### src/rtl/oam_dma_ctrl_if.sv
// CPU-side and memory-side bus bundle around the OAM DMA sequencer; combinational wiring only.
// No flow control of its own: the DMA owner stalls the CPU through cpu_halt.
interface oam_dma_ctrl_if;
   logic [15:0] cpu_mem_addr;
   logic [7:0]  cpu_data_out;
   logic        cpu_write_en;
   logic        cpu_read_en;
   logic        cpu_halt;
   logic [15:0] mem_addr;
   logic [7:0]  mem_data_wr;
   logic        mem_write_en;
   logic        mem_read_en;
   logic [7:0]  mem_data_rd;
   logic        dma_busy;

   modport slave (
      input  cpu_mem_addr, cpu_data_out, cpu_write_en, cpu_read_en, mem_data_rd,
      output cpu_halt, mem_addr, mem_data_wr, mem_write_en, mem_read_en, dma_busy
   );

   modport master (
      output cpu_mem_addr, cpu_data_out, cpu_write_en, cpu_read_en, mem_data_rd,
      input  cpu_halt, mem_addr, mem_data_wr, mem_write_en, mem_read_en, dma_busy
   );
endinterface

### src/rtl/oam_dma_ctrl.sv
// Sprite OAM DMA: copies one source page to the OAM data port, owning the shared bus meanwhile.
// Pass-through is combinational; a transfer stalls the CPU 1+2*XFER_LEN cycles (+1 on odd parity).
module oam_dma_ctrl #(
   parameter logic [15:0] DMA_REG_ADDR  = 16'h4014,
   parameter logic [15:0] OAM_DATA_ADDR = 16'h2004,
   parameter int          XFER_LEN      = 256
) (
   input  logic           clk,
   input  logic           rst,
   oam_dma_ctrl_if.slave  bus
);
   typedef enum logic [2:0] {
      S_IDLE  = 3'd0,
      S_HALT  = 3'd1,
      S_ALIGN = 3'd2,
      S_READ  = 3'd3,
      S_WRITE = 3'd4
   } state_t;

   localparam logic [7:0] LAST_IDX = 8'(XFER_LEN - 1);

   state_t     state;
   state_t     state_nxt;
   logic [7:0] idx;
   logic [7:0] page;
   logic       par;
   logic       trigger;

   // Only a write strobe starts a transfer; reads of the register are ignored.
   assign trigger = bus.cpu_write_en && (bus.cpu_mem_addr == DMA_REG_ADDR);

   always_ff @(posedge clk or negedge rst) begin
      if (!rst) begin
         state <= S_IDLE;
         idx   <= 8'd0;
         page  <= 8'd0;
         par   <= 1'b0;
      end else begin
         par   <= ~par;
         state <= state_nxt;
         case (state)
            S_IDLE: begin
               if (trigger) begin
                  page <= bus.cpu_data_out;
                  idx  <= 8'd0;
               end
            end
            S_WRITE: idx <= (idx == LAST_IDX) ? 8'd0 : idx + 8'd1;
            default: ;
         endcase
      end
   end

   always_comb begin
      state_nxt = state;
      case (state)
         S_IDLE:  if (trigger) state_nxt = S_HALT;
         S_HALT:  state_nxt = par ? S_ALIGN : S_READ;
         S_ALIGN: state_nxt = S_READ;
         S_READ:  state_nxt = S_WRITE;
         S_WRITE: state_nxt = (idx == LAST_IDX) ? S_IDLE : S_READ;
         default: state_nxt = S_IDLE;
      endcase
   end

   always_comb begin
      bus.mem_addr     = 16'h0000;
      bus.mem_data_wr  = 8'h00;
      bus.mem_write_en = 1'b0;
      bus.mem_read_en  = 1'b0;
      bus.cpu_halt     = (state != S_IDLE);
      bus.dma_busy     = (state != S_IDLE);
      case (state)
         S_IDLE: begin
            bus.mem_addr     = bus.cpu_mem_addr;
            bus.mem_data_wr  = bus.cpu_data_out;
            bus.mem_write_en = bus.cpu_write_en;
            bus.mem_read_en  = bus.cpu_read_en;
         end
         S_READ: begin
            bus.mem_addr    = {page, idx};
            bus.mem_read_en = 1'b1;
         end
         // Read data arrives one cycle after the READ address, i.e. now.
         S_WRITE: begin
            bus.mem_addr     = OAM_DATA_ADDR;
            bus.mem_data_wr  = bus.mem_data_rd;
            bus.mem_write_en = 1'b1;
         end
         default: ;
      endcase
   end
endmodule

### src/flat_wrapper.sv
// flat-port wrapper written by rule: the top's interface ports become plain ports
module oam_dma_ctrl_flat 
#(
   parameter logic [15:0] DMA_REG_ADDR  = 16'h4014,
   parameter logic [15:0] OAM_DATA_ADDR = 16'h2004,
   parameter int          XFER_LEN      = 256
)
  (clk, rst, bus_cpu_mem_addr, bus_cpu_data_out, bus_cpu_write_en, bus_cpu_read_en, bus_mem_data_rd, bus_cpu_halt, bus_mem_addr, bus_mem_data_wr, bus_mem_write_en, bus_mem_read_en, bus_dma_busy);
  oam_dma_ctrl_if bus_i ();
  input  logic clk;
  input  logic rst;
  input wire logic [$bits(bus_i.cpu_mem_addr)-1:0] bus_cpu_mem_addr;
  input wire logic [$bits(bus_i.cpu_data_out)-1:0] bus_cpu_data_out;
  input wire logic [$bits(bus_i.cpu_write_en)-1:0] bus_cpu_write_en;
  input wire logic [$bits(bus_i.cpu_read_en)-1:0] bus_cpu_read_en;
  input wire logic [$bits(bus_i.mem_data_rd)-1:0] bus_mem_data_rd;
  output wire logic [$bits(bus_i.cpu_halt)-1:0] bus_cpu_halt;
  output wire logic [$bits(bus_i.mem_addr)-1:0] bus_mem_addr;
  output wire logic [$bits(bus_i.mem_data_wr)-1:0] bus_mem_data_wr;
  output wire logic [$bits(bus_i.mem_write_en)-1:0] bus_mem_write_en;
  output wire logic [$bits(bus_i.mem_read_en)-1:0] bus_mem_read_en;
  output wire logic [$bits(bus_i.dma_busy)-1:0] bus_dma_busy;
  assign bus_i.cpu_mem_addr = bus_cpu_mem_addr;
  assign bus_i.cpu_data_out = bus_cpu_data_out;
  assign bus_i.cpu_write_en = bus_cpu_write_en;
  assign bus_i.cpu_read_en = bus_cpu_read_en;
  assign bus_i.mem_data_rd = bus_mem_data_rd;
  assign bus_cpu_halt = bus_i.cpu_halt;
  assign bus_mem_addr = bus_i.mem_addr;
  assign bus_mem_data_wr = bus_i.mem_data_wr;
  assign bus_mem_write_en = bus_i.mem_write_en;
  assign bus_mem_read_en = bus_i.mem_read_en;
  assign bus_dma_busy = bus_i.dma_busy;
  oam_dma_ctrl #(.DMA_REG_ADDR(DMA_REG_ADDR), .OAM_DATA_ADDR(OAM_DATA_ADDR), .XFER_LEN(XFER_LEN)) u_core (.clk(clk), .rst(rst), .bus(bus_i));
endmodule
### config.mk
export PLATFORM = ihp-sg13g2
export DESIGN_NAME = oam_dma_ctrl_flat
export DESIGN_NICKNAME = d
export VERILOG_FILES = /design/src/rtl/oam_dma_ctrl_if.sv /design/src/rtl/oam_dma_ctrl.sv /design/src/flat_wrapper.sv
export SDC_FILE = /design/constraint.sdc
export NUM_CORES = 1
export LEC_CHECK = 0
export ABC_AREA = 1
export BUFFER_PORTS_ARGS = -buffer_cell sg13g2_buf_4
export CORE_AREA = 18 18 92 95
export CTS_CLUSTER_DIAMETER = 30
export DETAILED_ROUTE_END_ITERATION = 12
export DIE_AREA = 0 0 110 113
export PLACE_DENSITY = 0.83
export SYNTH_ARGS = -nofsm -noshare
export SYNTH_HDL_FRONTEND = slang
export SYNTH_SLANG_ARGS = --single-unit
### constraint.sdc
create_clock -name clk -period 2.1 [get_ports clk]
set_input_delay 0.525 -clock clk [delete_from_list [all_inputs] [get_ports clk]]
set_output_delay 0.525 -clock clk [all_outputs]
set_load 0.02 [all_outputs]
==> results.cfg, run 1 <==
[outcome]
status = finished, final reports clean

[critical_path]
cp_slowest_stage_delay_ps = 240
start_kind = register
worstSetupPathType = register to output pin
worstPathCellList = inv_1, nand3_1, inv_1, buf_1, nand2_1, o21ai_1, buf_4
required_ps = 1570
cp.arrival_ps = 1230
crit_path_end_kind = output pin
cp_max_fo = 7
cpMostUsedCell = inv_1
cp_slowest_cell = dfrbpq_1

[finish]
seq_area_sq_um = 980
drive_above_1_share_pct = 28.6
fill_cells = 307
antenna_cells = 0
synthToLayoutAreaGrowth_pct = 41.0
multi_input_area_sq_mm = 0.00109
finalNetCount = 300
layout.cells.non_filler = 262

[routing]
vias = 1345
wl_um = 5730
drtIter0Drc = 88
drc = 0
detail-route-antenna-nets = 0
first_pass_iters = 4
avgRoutedWirePerCell_um = 21.9
via_per_inst = 5.13

[synth]
yosysMostFrequentCell = nand2_1
synth_nets = 226
synth_area_leaders = dfrbpq_1, nand2_1, o21ai_1
synth-seq-cells = 20
ys_warn_count = 1
seq_area_frac_synth_pct = 41.6
ys.flop_type = dfrbpq_1
synth_top_area_share_pct = 41.6
synthTopCellsByCount = nand2_1, o21ai_1, inv_1
ys_types = 22
syn_area_per_cell_sq_um = 12.4
synth_top_area_cell = dfrbpq_1
syn-cell-area_sq_mm = 0.00236
syn_inst = 190

[grt]
grt_first_pass_wirelength_um = 8950
gr-total-overflow = 0
grt_pass1_vias = 1385
antenna_found_initial = 0
grt_max_degree = 9
track_usage_pct = 6.71

[clocking]
cts_sinks = 20
post_cts.repair.setup_buffers = 0
numCtsBuffers = 5
cts_tree = built
clkTransAtPathRegs_ps = 40
clk_path_buf_depth = 2
htreeDepth = 2
cts-root-buf = buf_4
cts_hold_buf = 0
cts_resized = 0
clk_latency_ps = 190

[place]
place_hpwl_um = 4840
port_buffers = 63
gp_congestion = 0.533
place_inst = 257

[timing]
min_period_over_period_pct = 83.5
fmax_ghz = 0.571
hold_viol_final = 0
final_max_slew_viol_count = 0
final-setup-viol-count = 0
fin_crit_ps = 1750
drv_fanout = 0
worst_pin_slew_ps = 228
skew_ps = 3.49
grt_setup_unrepaired = false
fin_tns_setup_ps = 0
relSlewSlack_pct = 90.9

[power]
pwr_density_cell_mw_per_mm2 = 459
p_leak_nw = 163
vdd_drop_max_v = 0.00435

[floorplan]
core-area_sq_mm = 0.00555
io-pin-count = 64
die_y_um = 113
tap_cells = 0
die_area_sq_mm = 0.0124
fp.dieW_um = 110
fp-row-count = 20
initial_core_util_pct = 42.4

[hold_path]
hold_path_class = register to register

[job]
cap_viol_max_count = 0
==> kinds of logic (layout without fill, tap and decap cells) <==
kind of cell    Yosys count  count (layout)  synth area share [%]
compound gates           40              40                  15.6
xor+xnor                  2               2                  1.23
simple gates             87              87                  29.3
flops                    20              20                  41.6
buf+inv                  41             113                  12.3
==> layer usage <==
layer,global-route usage [%],up-vias,wire length [um]
Metal5,0,-,0
Metal4,0,0,58
Metal3,8.89,10,2190
Metal2,19.7,579,3480
Metal1,-,756,-
==> final timing paths <==
| path | end | start | cells after the start | slack [ps] |
|---|---|---|---|---|
| setup / recovery | bus_mem_addr[14] | u_core.state[2] | 7 | 350 |
| hold / removal | u_core.par | u_core.par | 1 | 250 |
| setup reg to reg | u_core.page[6] | u_core.state[1] | 6 | 940 |
| hold reg to reg | u_core.par | u_core.par | 1 | 250 |
| max in group asynchronous | u_core.page[4] | rst | 2 | 1270 |
| min in group asynchronous | u_core.idx[4] | rst | 1 | 530 |
==> registers in the layout, summed over array words and instances (netlist names) <==
signal        count
u_core.page       8
u_core.state      3
u_core.idx        8
u_core.par        1
==> power breakdown <==
group | internal [mW] | total (mW) | switching, mW
clock | 0.0875 | 0.172 | 0.0843
combinational | 0.319 | 0.740 | 0.421
sequential | 0.576 | 0.611 | 0.0350
total | 0.982 | 1.52 | 0.540
==> per-stage QoR <==
| step | hold WS (ps) | worst slack [ps] | total power [mW] | util [%] | area (sq um) |
|---|---|---|---|---|---|
| floorplan | 222 | 708 | 1.02 | - | 2360 |
| global placement | 230 | 582 | 1.35 | 58.5 | 3250 |
| detailed placement | 237 | 560 | 1.36 | 58.5 | 3250 |
| CTS | 248 | 338 | 1.53 | 59.8 | 3320 |
| global route | 265 | 198 | 1.61 | 59.8 | 3320 |
| finish | 246 | 347 | 1.52 | 59.8 | 3320 |
==> final cells by class <==
| class | instances | share of cell area (%) |
|---|---|---|
| Clock buffer | 5 | 2.19 |
| Inverter | 34 | 5.68 |
| Multi-Input combinational cell | 129 | 32.7 |
| Sequential cell | 20 | 29.5 |
| Timing Repair Buffer | 74 | 29.9 |
==> layout by cell type (no fill, tap or decap) <==
cell type	n
inv_2	2
nor2b_1	1
nand2_1	58
nand2_2	1
nand3_1	11
buf_4	68
a21o_1	1
xor2_1	1
inv_1	32
nor3_1	2
nand3b_1	1
dfrbpq_1	20
a21oi_1	4
nor3_2	1
nor2_2	3
o21ai_1	35
xnor2_1	1
nand4_1	1
buf_1	11
nor2_1	8
==> worst max-delay path: cells and delay by family (launching register included) <==
kind	cells	cell delay [ps]
compound gates	1	60
buf+inv	4	480
flops	1	240
simple gates	2	270
(Power assumes the default switching activity.)
==> inputs of run 2 (changes only) <==
- ABC_AREA: 1 -> 0
- CORE_AREA: 18 18 92 95 -> 18 18 93 96
- DIE_AREA: 0 0 110 113 -> 0 0 111 114
- PLACE_DENSITY: 0.83 -> 0.85
- clock period: 2.1 -> 1.5 ns (I/O delays scaled with it)
==> results.cfg, run 2 <==
[timing]
skew_ps = 4.13
hold_viol_final = 0
final-setup-viol-count = 0
grt_setup_unrepaired = false
drv_fanout = 0
fmax_ghz = 0.712
fin_tns_setup_ps = 0
final_max_slew_viol_count = 0
worst_pin_slew_ps = 259
min_period_over_period_pct = 93.6
relSlewSlack_pct = 89.7
fin_crit_ps = 1400
setup_ws_ps = 96.3

[synth]
synth_top_area_cell = dfrbpq_1
seq_area_frac_synth_pct = 41.3
ys_types = 26
ys.flop_type = dfrbpq_1
syn-cell-area_sq_mm = 0.00237
synth-seq-cells = 20
synth_area_leaders = dfrbpq_1, nand2_1, a22oi_1
syn_area_per_cell_sq_um = 13.9
syn_inst = 170
synthTopCellsByCount = inv_1, nand2_1, dfrbpq_1
synth_top_area_share_pct = 41.3
ys_warn_count = 1
synth_nets = 206

[critical_path]
crit_path_end_kind = output pin
r2r_start = u_core.idx[0]
cp_slowest_stage_delay_ps = 210
worstPathCellList = or2_1, nor2_2, buf_8, a22oi_1, inv_1, buf_4
worstSetupPathType = register to output pin
cp_slowest_cell = dfrbpq_2
required_ps = 1120
start_kind = register
setup.worst_path.start = u_core.state[0]
cp.arrival_ps = 1030
cp_max_fo = 7

[clocking]
clkTransAtPathRegs_ps = 40
numCtsBuffers = 5
clk_path_buf_depth = 2
cts-root-buf = buf_4
htreeDepth = 2
cts_sinks = 20
clk_latency_ps = 190
cts_tree = built

[finish]
fill_cells = 316
final_cell_mix = buf_4, inv_1, nand2_1
antenna_cells = 0
synthToLayoutAreaGrowth_pct = 46.6
seq_area_sq_um = 983
final_common_cell = buf_4
top_regs = u_core.idx: 8 flops, u_core.page: 8 flops, u_core.state: 3 flops
drive_above_1_share_pct = 34.7
multi_input_area_sq_mm = 0.00120
layout.cells.non_filler = 245
post-route-util_pct = 61.8
finalNetCount = 283

[power]
total_power_mw = 1.01
vdd_drop_max_v = 0.00216
pwr_density_cell_mw_per_mm2 = 289
p_leak_nw = 159

[floorplan]
fp.dieW_um = 111
io-pin-count = 64
die_y_um = 114
fp-row-count = 20
tap_cells = 0
initial_core_util_pct = 42.2
die_area_sq_mm = 0.0127
core-area_sq_mm = 0.00562

[outcome]
status = finished, final reports clean

[grt]
grt_pass1_vias = 1420
antenna_found_initial = 0
gr-total-overflow = 0
grt_first_pass_wirelength_um = 9170
grt_max_degree = 9
track_usage_pct = 6.68

[routing]
drc = 0
detail-route-antenna-nets = 0
first_pass_iters = 4
wl_um = 5900
avgRoutedWirePerCell_um = 24.1
drtIter0Drc = 72
vias = 1357
via_per_inst = 5.54

[hold_path]
min_from = u_core.par
hold_path_class = register to register

[place]
place_ws_ps = 143
gp_congestion = 0.554
place_inst = 236
port_buffers = 63
place_hpwl_um = 4880

[job]
cap_viol_max_count = 0
==> run 2: cell count changes after synthesis, sizes merged, moves of 3 or more <==
cell / delta
a21o: +4
a21oi: +10
a22oi: +15
and2: +3
inv: -10
mux2: +8
nand2: -34
nand3: -6
nor2: -3
nor3: +4
nor4: +4
o21ai: -24
or2: +3
==> run 2: final timing paths <==
check                           cells past startpoint                to  slack, ps
worst max-delay path                                6  bus_mem_addr[12]        100
worst min-delay path                                1        u_core.par        240
worst max register to register                      5     u_core.idx[7]        420
worst min register to register                      1        u_core.par        240
max in group asynchronous                           2     u_core.idx[3]        810
min in group asynchronous                           1   u_core.state[1]        390
==> run 2: area by class of cell <==
cell class	instances	area share (%)
sequential	20	28.3
timing repair buffer	79	31.5
inverter	24	3.76
clock buffer	5	2.09
multi-input combinational	117	34.4
==> run 2: where the power goes <==
part / internal [mW] / switching [mW] / total, mW
sequential: 0.703 / 0 / 0.703
clock: 0.122 / 0.110 / 0.232
combinational: 0.0470 / 0.0238 / 0.0709
total: 0.872 / 0.134 / 1.01
==> run 2: timing repair <==
item                       in CTS  in global routing
hold buffers                    0                  0
setup buffers                   4                  0
setup endpoints to repair      17                 18
gates resized for setup         2                  8
pin swaps                       1                  1
==> run 2: cells by family after synthesis <==
logic type	synth area share, %
mux	6.12
compound gates	19.1
simple gates	24.3
xor+xnor	0.612
flops	41.3
buf+inv	8.49
==> run 2: layer usage <==
metal,global-route usage [%],vias to the layer above,share of wire (%),routed length (um)
Metal4,0.0791,0,1.9,113
Metal3,10.5,24,45,2680
Metal1,-,753,-,-
Metal5,0,-,0,0
Metal2,17.1,580,53,3110
==> run 2: metrics by stage <==
stage	instance area (sq um)	hold slack (ps)
2_1_floorplan	2370	224
3_3_place_gp	3340	233
3_5_place_dp	3340	236
4_1_cts	3450	246
5_1_grt	3480	257
6_report	3480	241
==> run 2: critical path: cells and delay by family, from the launching register on <==
kind | cells | cell delay [ps]
DFF | 1 | 210
AOI/OAI and AO/OA | 1 | 70
and+or+nand+nor | 2 | 280
buffers and inverters | 3 | 280
==> inputs of run 3 (changes only) <==
- CORE_AREA: 18 18 93 96 -> 18 18 92 95
- DIE_AREA: 0 0 111 114 -> 0 0 110 113
- PLACE_DENSITY: 0.85 -> 0.84
- clock period: 1.5 -> 1.63 ns (I/O delays scaled with it)
==> results.cfg, run 3 (synthesized netlist as in run 2, its figures left out) <==
[timing]
skew_ps = 4.87
worst_pin_slew_ps = 240
hold_viol_final = 0
final-setup-viol-count = 0
relSlewSlack_pct = 90.4
fmax_ghz = 0.648
fin_crit_ps = 1540
grt_setup_unrepaired = true
min_period_over_period_pct = 94.7
final_max_slew_viol_count = 0
drv_fanout = 0

[critical_path]
r2r_slack_ps = 550
required_ps = 1220
rr_worst_depth = 5
cp_max_fo = 8
start_kind = register
r2r_start = u_core.idx[0]
crit_path_end_kind = output pin
reg2reg_to = u_core.idx[7]
cp.arrival_ps = 1140
worstSetupPathType = register to output pin

[grt]
track_usage_pct = 6.84
grt_pass1_vias = 1420
antenna_found_initial = 0
grt_max_degree = 9
grt_first_pass_wirelength_um = 9210
gr-total-overflow = 0

[routing]
drc = 0
vias = 1381
via_per_inst = 5.71
drtIter0Drc = 103
avgRoutedWirePerCell_um = 24.0
wl_um = 5800
detail-route-antenna-nets = 0
first_pass_iters = 4

[floorplan]
tap_cells = 0
die_y_um = 113
fp.dieW_um = 110
initial_core_util_pct = 42.7
die_area_sq_mm = 0.0124
io-pin-count = 64
core-area_sq_mm = 0.00555
fp-row-count = 20

[clocking]
cts_tree = built
cts-root-buf = buf_4
post_cts.repair.setup_buffers = 0
cts_hold_buf = 0
numCtsBuffers = 5
clk_path_buf_depth = 2
clk_latency_ps = 190
cts_sinks = 20
clkTransAtPathRegs_ps = 40
htreeDepth = 2

[finish]
finalNetCount = 280
final_cell_mix = buf_4, inv_1, nand2_1
seq_area_sq_um = 980
fill_cells = 308
top_regs = u_core.idx: 8 flops, u_core.page: 8 flops, u_core.state: 3 flops
drive_above_1_share_pct = 31.4
final_common_cell = buf_4
antenna_cells = 0
synthToLayoutAreaGrowth_pct = 42.8
multi_input_area_sq_mm = 0.00119
post-route-util_pct = 61.0

[power]
power.switching_uw = 123
swShare_pct = 13.4
vdd_drop_max_v = 0.00197
power.internal_uw = 800
total_power_uw = 924
pwr-share-comb_pct = 7.1
pwr-share-clk_pct = 23.1
pwr_density_cell_mw_per_mm2 = 273
seqPwrFrac_pct = 69.8
p_leak_nw = 158

[job]
cap_viol_max_count = 0

[hold_path]
min_from = u_core.par
hold_path_class = register to register
hold_depth = 1
holdPathEnd = u_core.par

[place]
gp_congestion = 0.548
port_buffers = 63
place_hpwl_um = 4990

[outcome]
status = finished, final reports clean
==> run 3: cell count changes in the layout (fill, tap and decap cells not counted), sizes merged <==
cell  before  now
buf       84   81
==> run 3: worst max path at each step <==
stage,startpoint,to,slack [ps],cells past startpoint
after global placement,bus_cpu_mem_addr[3],u_core.page[1],260,6
after global routing,u_core.state[1],bus_mem_addr[3],-6,6
final,u_core.state[1],bus_mem_addr[3],90,6
after detailed placement,bus_cpu_mem_addr[3],u_core.page[0],220,6
after CTS,u_core.state[0],bus_mem_addr[3],60,6
after floorplan,u_core.state[1],bus_dma_busy,320,6
==> run 3: worst max-delay path: stages (launching register included) <==
cell,delay (ps)
dfrbpq_1,220
or2_2,190
nor2_2,120
buf_2,160
a22oi_1,110
inv_1,50
buf_4,100
==> run 3: power groups by stage <==
| stage | Clock, mW | Combinational [mW] | Sequential [mW] |
|---|---|---|---|
| finish | 0.213 | 0.0659 | 0.644 |
| global route | 0.245 | 0.0702 | 0.643 |
| CTS | 0.219 | 0.0660 | 0.644 |
| detailed placement | 0 | 0.0657 | 0.651 |
| global placement | 0 | 0.0641 | 0.651 |
| floorplan | 0 | 0.00657 | 0.651 |
==> run 3: metal layers <==
| metal | wire length [um] | GRT usage [%] | vias up | part of all wire (%) |
|---|---|---|---|---|
| Metal5 | 0 | 0 | - | 0 |
| Metal4 | 112 | 0 | 0 | 1.9 |
| Metal3 | 2750 | 10.9 | 26 | 47 |
| Metal2 | 2940 | 17.4 | 606 | 51 |
| Metal1 | - | - | 749 | - |
==> run 3: area by class of cell <==
type | instances | share of cell area [%]
clock buffers | 5 | 2.14
inverters | 24 | 3.86
multi-input cells | 117 | 35.2
flip-flops and latches | 20 | 28.9
repair buffers | 76 | 29.8
==> run 3: repair_timing <==
item                                    in CTS  in global routing
endpoints found under the setup margin       0                 13
hold endpoints to repair                     0                  0
gates resized for setup                      0                  2
==> run 3: per-stage QoR <==
step | cell area [sq um] | hold WS [ps] | setup WS [ps] | TNS [ps] | std cells
after floorplan | 2370 | 224 | 319 | 0 | 170
after global placement | 3310 | 236 | 261 | 0 | 237
after detailed placement | 3310 | 238 | 222 | 0 | 237
after CTS | 3380 | 249 | 55.9 | 0 | 242
after global routing | 3390 | 267 | -6.10 | -24.6 | 242
final | 3390 | 244 | 85.7 | 0 | 242
